### src/rtl/pop_scheduler.sv
// Round-robin pop scheduler for the four output-stage FIFOs: grants at most one
// non-empty FIFO per cycle onto a registered shared output channel and reports IDLE.
module pop_scheduler #(
  parameter int FIFO_UNITS = 4,
  parameter int INDEX      = 2,
  parameter int DATA_WIDTH = 6
) (
  input  logic                  clk,
  input  logic                  reset,
  input  logic                  empty_0,
  input  logic                  empty_1,
  input  logic                  empty_2,
  input  logic                  empty_3,
  input  logic [DATA_WIDTH-1:0] data_in_0,
  input  logic [DATA_WIDTH-1:0] data_in_1,
  input  logic [DATA_WIDTH-1:0] data_in_2,
  input  logic [DATA_WIDTH-1:0] data_in_3,
  input  logic                  out_ready,
  output logic                  pop_0,
  output logic                  pop_1,
  output logic                  pop_2,
  output logic                  pop_3,
  output logic [DATA_WIDTH-1:0] data_out,
  output logic                  valid_out,
  output logic [INDEX-1:0]      sel,
  output logic                  IDLE
);

  localparam logic [1:0] ST_INIT   = 2'd0;
  localparam logic [1:0] ST_IDLE   = 2'd1;
  localparam logic [1:0] ST_ACTIVE = 2'd2;

  logic [1:0]            state;
  logic [1:0]            next_state;
  logic [INDEX-1:0]      last;
  logic [INDEX-1:0]      grant_idx;
  logic [INDEX-1:0]      cand;
  logic                  grant;
  logic                  all_empty;
  logic [FIFO_UNITS-1:0] eligible;
  logic [FIFO_UNITS-1:0] pop_vec;
  logic [DATA_WIDTH-1:0] heads [FIFO_UNITS];

  assign eligible  = ~{empty_3, empty_2, empty_1, empty_0};
  assign all_empty = ~|eligible;
  assign heads[0]  = data_in_0;
  assign heads[1]  = data_in_1;
  assign heads[2]  = data_in_2;
  assign heads[3]  = data_in_3;

  // Search last+1 .. last+4 (mod 4); the index width wraps naturally.
  always_comb begin
    grant     = 1'b0;
    grant_idx = '0;
    cand      = '0;
    if (reset && out_ready) begin
      for (int k = 1; k <= FIFO_UNITS; k++) begin
        cand = last + INDEX'(k);
        if (!grant && eligible[cand]) begin
          grant     = 1'b1;
          grant_idx = cand;
        end
      end
    end
  end

  always_comb begin
    pop_vec = '0;
    if (grant) pop_vec[grant_idx] = 1'b1;
  end

  assign pop_0 = pop_vec[0];
  assign pop_1 = pop_vec[1];
  assign pop_2 = pop_vec[2];
  assign pop_3 = pop_vec[3];

  always_comb begin
    next_state = state;
    case (state)
      ST_INIT:   next_state = all_empty ? ST_IDLE : ST_ACTIVE;
      ST_IDLE:   next_state = all_empty ? ST_IDLE : ST_ACTIVE;
      ST_ACTIVE: next_state = (all_empty && !grant) ? ST_IDLE : ST_ACTIVE;
      default:   next_state = ST_INIT;
    endcase
  end

  // IDLE is registered alongside the state so it mirrors a decode of it.
  always_ff @(posedge clk) begin
    if (!reset) begin
      state     <= ST_INIT;
      last      <= INDEX'(FIFO_UNITS - 1);
      data_out  <= '0;
      sel       <= '0;
      valid_out <= 1'b0;
      IDLE      <= 1'b0;
    end else begin
      state <= next_state;
      IDLE  <= (next_state == ST_IDLE);
      if (grant) begin
        last      <= grant_idx;
        data_out  <= heads[grant_idx];
        sel       <= grant_idx;
        valid_out <= 1'b1;
      end else begin
        valid_out <= 1'b0;
      end
    end
  end

endmodule

### config.mk
export PLATFORM = asap7
export DESIGN_NAME = pop_scheduler
export DESIGN_NICKNAME = d
export VERILOG_FILES = /design/src/rtl/pop_scheduler.sv
export SDC_FILE = /design/constraint.sdc
export NUM_CORES = 1
export LEC_CHECK = 0
export BUFFER_PORTS_ARGS = -buffer_cell BUFx2_ASAP7_75t_R
export CAP_MARGIN = 15
export CORE_MARGIN = 1.2
export CORE_UTILIZATION = 48
export CORNER = WC
export DETAILED_ROUTE_END_ITERATION = 16
export GPL_ROUTABILITY_DRIVEN = 0
export PLACE_DENSITY_LB_ADDON = 0.2
export SYNTH_ARGS = -nofsm -noshare
export SYNTH_HDL_FRONTEND = slang
export SYNTH_SLANG_ARGS = --single-unit
### constraint.sdc
# times in ps, capacitances in fF
create_clock -name clk -period 490 [get_ports clk]
set_input_delay 73.5 -clock clk [delete_from_list [all_inputs] [get_ports clk]]
set_output_delay 73.5 -clock clk [all_outputs]
set_load 1 [all_outputs]
## Yosys cells after proc, flatten, opt, wreduce, memory -nomap -nowiden

Cells that the tools add are included.

- Order comparisons: 7
- Equal/unequal tests: 3
- Reduce and logical (&&, ||, !) cells: 14
- Bitwise gates (word level): 2
- Multiplexer cells: 31
- Add/sub/neg operators: 3

Operators with widths:

| operator | number |
|---|---|
| 2-bit by 3-bit < comparator with 1-bit output, second input constant | 5 |
| 1-bit two-way mux | 14 |
| 2-bit two-way mux | 7 |
| 6-bit binary-select mux with 2-bit select | 1 |
| 6-bit two-way mux | 2 |
| 1-bit binary-select mux with 2-bit select | 4 |
| 1-bit logical AND | 6 |
| 1-bit logical NOT | 5 |
| 2-bit adder, second input constant | 2 |
| 2-bit by 1-bit equality test with 1-bit output, second input constant | 2 |
| 4-bit two-way mux | 1 |
| 4-bit inverter | 1 |
| 2-bit one-hot mux with 2 select lines | 1 |
| 4-bit OR reduction | 1 |
| 3-bit >= comparator, second input constant | 1 |
| 2-bit inverter with 3-bit output | 1 |
| 2-bit by 1-bit adder with 2-bit output, second input constant | 1 |
| 1-bit demux with 2-bit select | 1 |
| 2-bit equality test, second input constant | 1 |
| 2-bit by 1-bit >= comparator with 1-bit output, second input constant | 1 |
| 2-bit logical NOT | 1 |
| 2-bit OR reduction | 1 |

- Logic and storage cells: 66
- Bits of input ports: 31
- Register bits: 14
- Output and inout port bits: 14

## Longest topological paths before layout

- Word-level depth: 22
- Depth in mapped cells: 7

## Worst setup path before layout

OpenSTA, ideal clock, no wires.

- Kind: flip-flop to output port
- Start: register last[1]
- End: output pop_1
- Stages on the path, launching flop included: 8
- Data required time: 416.5 ps
- Setup slack: 15.5 ps
- Arrival time: 401.0 ps
- Cell sequence: DFFHQNx1 NOR2x2 OA211x2 OR2x6 NOR2x1 BUFx3 AND3x1 AND2x2

- Cells in the longest elaborated chain, start to end: 22
- Elaborated cells on any way between the ends: 36
- Those cells by class: add/sub: 3; order compare: 2; mux: 24; reduce/logical: 7

Ends and longest elaborated chain:

| item | line | text |
|---|---|---|
| start, declared | 35 | `logic [INDEX-1:0] last;` |
| start signal, assigned | 91 | `last <= INDEX'(FIFO_UNITS - 1);` |
| start signal, assigned | 100 | `last <= grant_idx;` |
| 2-bit by 1-bit adder with 2-bit output | 58 | `cand = last + INDEX'(k);` |
| 1-bit binary-select mux with 2-bit select | 59 | `if (!grant && eligible[cand]) begin` |
| 1-bit two-way mux (not written as such) | 59 |  |
| 1-bit two-way mux | 59 |  |
| 1-bit two-way mux | 56 | `if (reset && out_ready) begin` |
| 1-bit logical NOT | 59 |  |
| 1-bit logical AND | 59 |  |
| 1-bit two-way mux | 59 |  |
| (+6 left out) | n/a |  |
| 1-bit logical AND | 59 |  |
| 2-bit two-way mux | 59 |  |
| 2-bit two-way mux | 56 |  |
| 2-bit by 3-bit < comparator with 1-bit output (not written as such) / 2-bit by 1-bit >= comparator with 1-bit output (equally long branches) | 69 | `if (grant) pop_vec[grant_idx] = 1'b1;` |
| 1-bit logical AND (not written as such) | 69 |  |
| 1-bit two-way mux (not written as such) | 69 |  |
| 1-bit demux with 2-bit select | 69 |  |
| 4-bit two-way mux * | 69 |  |
| end, declared | 20 | `output logic pop_1,` |

Every way passes the cells marked *; elsewhere a longest branch is shown, timed or not. The select of a mux whose other input is x is not followed.

## Worst setup path in the final report

- Start: register last[1]
- End: output pop_3

- Cells in the longest elaborated chain, start to end: 22
- Elaborated cells on any way between the ends: 36
- Those cells by class: add/sub: 3; order compare: 2; mux: 24; reduce/logical: 7

Ends and longest elaborated chain:

| item | line | text |
|---|---|---|
| 2-bit by 1-bit adder with 2-bit output | 58 |  |
| 1-bit binary-select mux with 2-bit select | 59 |  |
| 1-bit two-way mux (not written as such) | 59 |  |
| 1-bit two-way mux | 59 |  |
| 1-bit two-way mux | 56 |  |
| 1-bit logical NOT | 59 |  |
| 1-bit logical AND | 59 |  |
| 1-bit two-way mux | 59 |  |
| (+6 left out) | n/a |  |
| 1-bit logical AND | 59 |  |
| 2-bit two-way mux | 59 |  |
| 2-bit two-way mux | 56 |  |
| 2-bit by 3-bit < comparator with 1-bit output (not written as such) / 2-bit by 1-bit >= comparator with 1-bit output (equally long branches) | 69 |  |
| 1-bit logical AND (not written as such) | 69 |  |
| 1-bit two-way mux (not written as such) | 69 |  |
| 1-bit demux with 2-bit select | 69 |  |
| 4-bit two-way mux * | 69 |  |
| end, declared | 22 | `output logic pop_3,` |

Marks and branches as above.

==> results_dict.tcl <==
set metrics [dict create \
    drive_gt1_frac 0.567 \
    finalMaxSlewViolations 0 \
    cts_buffers 3 \
    layout_common_cells "BUFx2, OR3x1, INVx1, DFFHQNx1, OR5x1" \
    die_w_um 7.64 \
    synth_area_um2 13.2 \
    m4WireLength_um 46 \
    dpl.hpwl_um 261 \
    worst_hold_path_type "input pin to flip-flop" \
    power_density_nw_per_um2 4270 \
    drt.antenna.violating_nets 0 \
    p_sw_w 0.0000234 \
    gr-usage-m4 0.0311 \
    finalCriticalPeriod_ps 489 \
    crit_fanout 4 \
    start_kind "flip-flop" \
    fin_skew_ps 6.27 \
    critPathMaxStageDelay_ps 104 \
    finalCritPeriodShare 0.997 \
    p_comb_frac 0.382 \
    peakVddDrop_mv 2.69 \
    swShare 0.296 \
    cp_slowest_cell "DFFHQNx1" \
    grt_pass1_vias 1225 \
    drt-m2-wl_um 115 \
    pre_cts_slack_ps 12.4 \
    ys_seq_area_frac 0.288 \
    avgSynthCellArea_um2 0.119 \
    wl_per_cell_um 1.70 \
    coreArea_um2 25.2 \
    finalSetupViolations 0 \
    p_leak_nw 231 \
    dieArea_um2 58.3 \
    drc 0 \
    synth_warnings 1 \
    clock_path_buffers 2 \
    vias_per_cell 6.49 \
    final-hold-violation-count 0 \
    clock_latency_ps 63 \
    maxSlewHeadroom 0.636 \
    critical_path_class "flip-flop to output pin" \
    cts.sinks 13 \
    initial_core_util 0.523 \
    clkTransAtPathRegs_ps 41 \
    die_h_um 7.64 \
    rsz0062_at_grt "yes" \
    worst_pin_slew_ps 116 \
    p_int_w 0.0000555 \
    synthDistinctLibCells 27 \
    overflow 0 \
    grt_max_degree 15 \
    path_delay_family "simple AND/OR/NAND/NOR gates" \
    area_growth_pct 40.8 \
    routed_wirelength_um 340 \
    grt_first_pass_wirelength_um 556 \
    drt-initial-drc-count 30 \
    nets 196 \
    path_cells "BUFx3 > OR3x1 > AND4x2 > NOR2x2 > AND3x4 > AND2x4 > BUFx6f" \
    crit_arrival_ps 415 \
    worst_slack_ps 1.35 \
    grt.total_usage 0.0731 \
    endpoint_kind "output pin" \
    critPathBufInv 2 \
    final_common_cell "BUFx2" \
    num_antenna_cells 0 \
    top_level_ports 45 \
    gr-usage-m2 0.154 \
    clockPowerShare 0.251 \
    ys_ff_latch 13 \
    holdBufCountCts 0 \
    synth_nets 142 \
    status "complete, no violations" \
    cts_root_buf "BUFx2" \
    cts_tree "built" \
    seq_power_share 0.366 \
    htree_levels 1 \
    fillers 147 \
    worstPathRequired_ps 417 \
    wl_m3_um 157 \
    utilization 0.736 \
    dr.pass1.iters 3 \
    portBuffers 44 \
    grt-busiest-layer "M2" \
    vias 1297 \
    use_m3 0.139 \
    rows 18 \
    fmax_mhz 2050 \
    synthCells 111 \
    cap_violations 0 \
]
## worst min-delay path, stage by stage
cell,delay (ps)
BUFx2,23
OR3x1,38
AND3x2,25
## flip-flops by register name, summed over array words and instances, names as in the netlist
signal and count:
data_out 6, last 2, sel 2, state 2
valid_out 1
## Yosys cell counts
cell | instances | share of area
BUFx12f | 1 | 0.020
AND3x1 | 1 | 0.0066
OA211x2 | 10 | 0.089
DFFHQNx1 | 13 | 0.29
NOR3x1 | 1 | 0.012
NAND2x1 | 4 | 0.027
AND4x1 | 2 | 0.016
INVx1 | 13 | 0.043
INVx3 | 1 | 0.0055
INVx2 | 1 | 0.0044
AOI21x1 | 1 | 0.0089
BUFx6f | 1 | 0.011
AO21x1 | 7 | 0.047
OR2x2 | 1 | 0.0066
NOR2x1 | 2 | 0.013
AND4x2 | 1 | 0.0089
AOI221x1 | 1 | 0.016
AND3x2 | 6 | 0.047
AO221x2 | 1 | 0.012
BUFx2 | 6 | 0.033
BUFx3 | 1 | 0.0066
OA21x2 | 3 | 0.023
OR3x1 | 16 | 0.11
AND2x2 | 3 | 0.020
OR5x1 | 12 | 0.11
OR2x6 | 1 | 0.013
NOR2x2 | 1 | 0.011
## kinds of logic after synthesis
logic type	count (synthesis)	synth area share
AOI/OAI and AO/OA	23	0.195
buffers and inverters	24	0.124
DFF	13	0.288
and+or+nand+nor	51	0.393
## path summary, 6_finish.rpt
path / from / endpoint / slack [ps] / cells after the start
setup / recovery: last[1] / pop_3 / 1 / 7
hold / removal: data_in_0[5] / data_out[5] / 71 / 3
setup reg to reg: last[1] / data_out[3] / 13 / 7
hold reg to reg: state[1] / state[1] / 109 / 1
## layout make-up
| class | instances | area (um^2) | area share |
|---|---|---|---|
| clock buffer | 4 | 0.423 | 0.0228 |
| inverter | 15 | 0.700 | 0.0378 |
| multi-input combinational | 74 | 8.03 | 0.434 |
| sequential | 13 | 3.79 | 0.205 |
| tap | 36 | 1.05 | 0.0566 |
| timing repair buffer | 58 | 4.53 | 0.245 |
## power groups by stage
stage | registers (W) | clock network (W) | logic, W
floorplan | 0.0000302 | 0 | 0.0000190
global placement | 0.0000303 | 0 | 0.0000248
detailed placement | 0.0000304 | 0 | 0.0000251
CTS | 0.0000290 | 0.0000198 | 0.0000284
global route | 0.0000291 | 0.0000207 | 0.0000317
finish | 0.0000290 | 0.0000199 | 0.0000302
## what timing repair did
action | in CTS | in global routing
resized for setup | 5 | 11
pin swaps | 5 | 8
endpoints found under the setup margin | 4 | 4
setup buffers | 9 | 1
## layer usage
layer,vias up,part of all wire
M1,517,-
M2,646,0.34
M3,112,0.46
M4,22,0.14
M5,0,0.062
M6,0,0
M7,-,0
## metrics by stage
step / std cells / instance area (um^2) / hold slack, ps / total power [W] / TNS, ps
after floorplan: 111 / 13.2 / 110 / 0.0000492 / 0
after global placement: 186 / 16.8 / 107 / 0.0000550 / 0
after detailed placement: 186 / 16.8 / 107 / 0.0000555 / 0
after CTS: 199 / 18.0 / 69.6 / 0.0000772 / 0
after global routing: 200 / 18.5 / 70.1 / 0.0000816 / -28.0
final: 200 / 18.5 / 71.0 / 0.0000791 / 0
No activity file was read; power rests on OpenSTA's default activity.
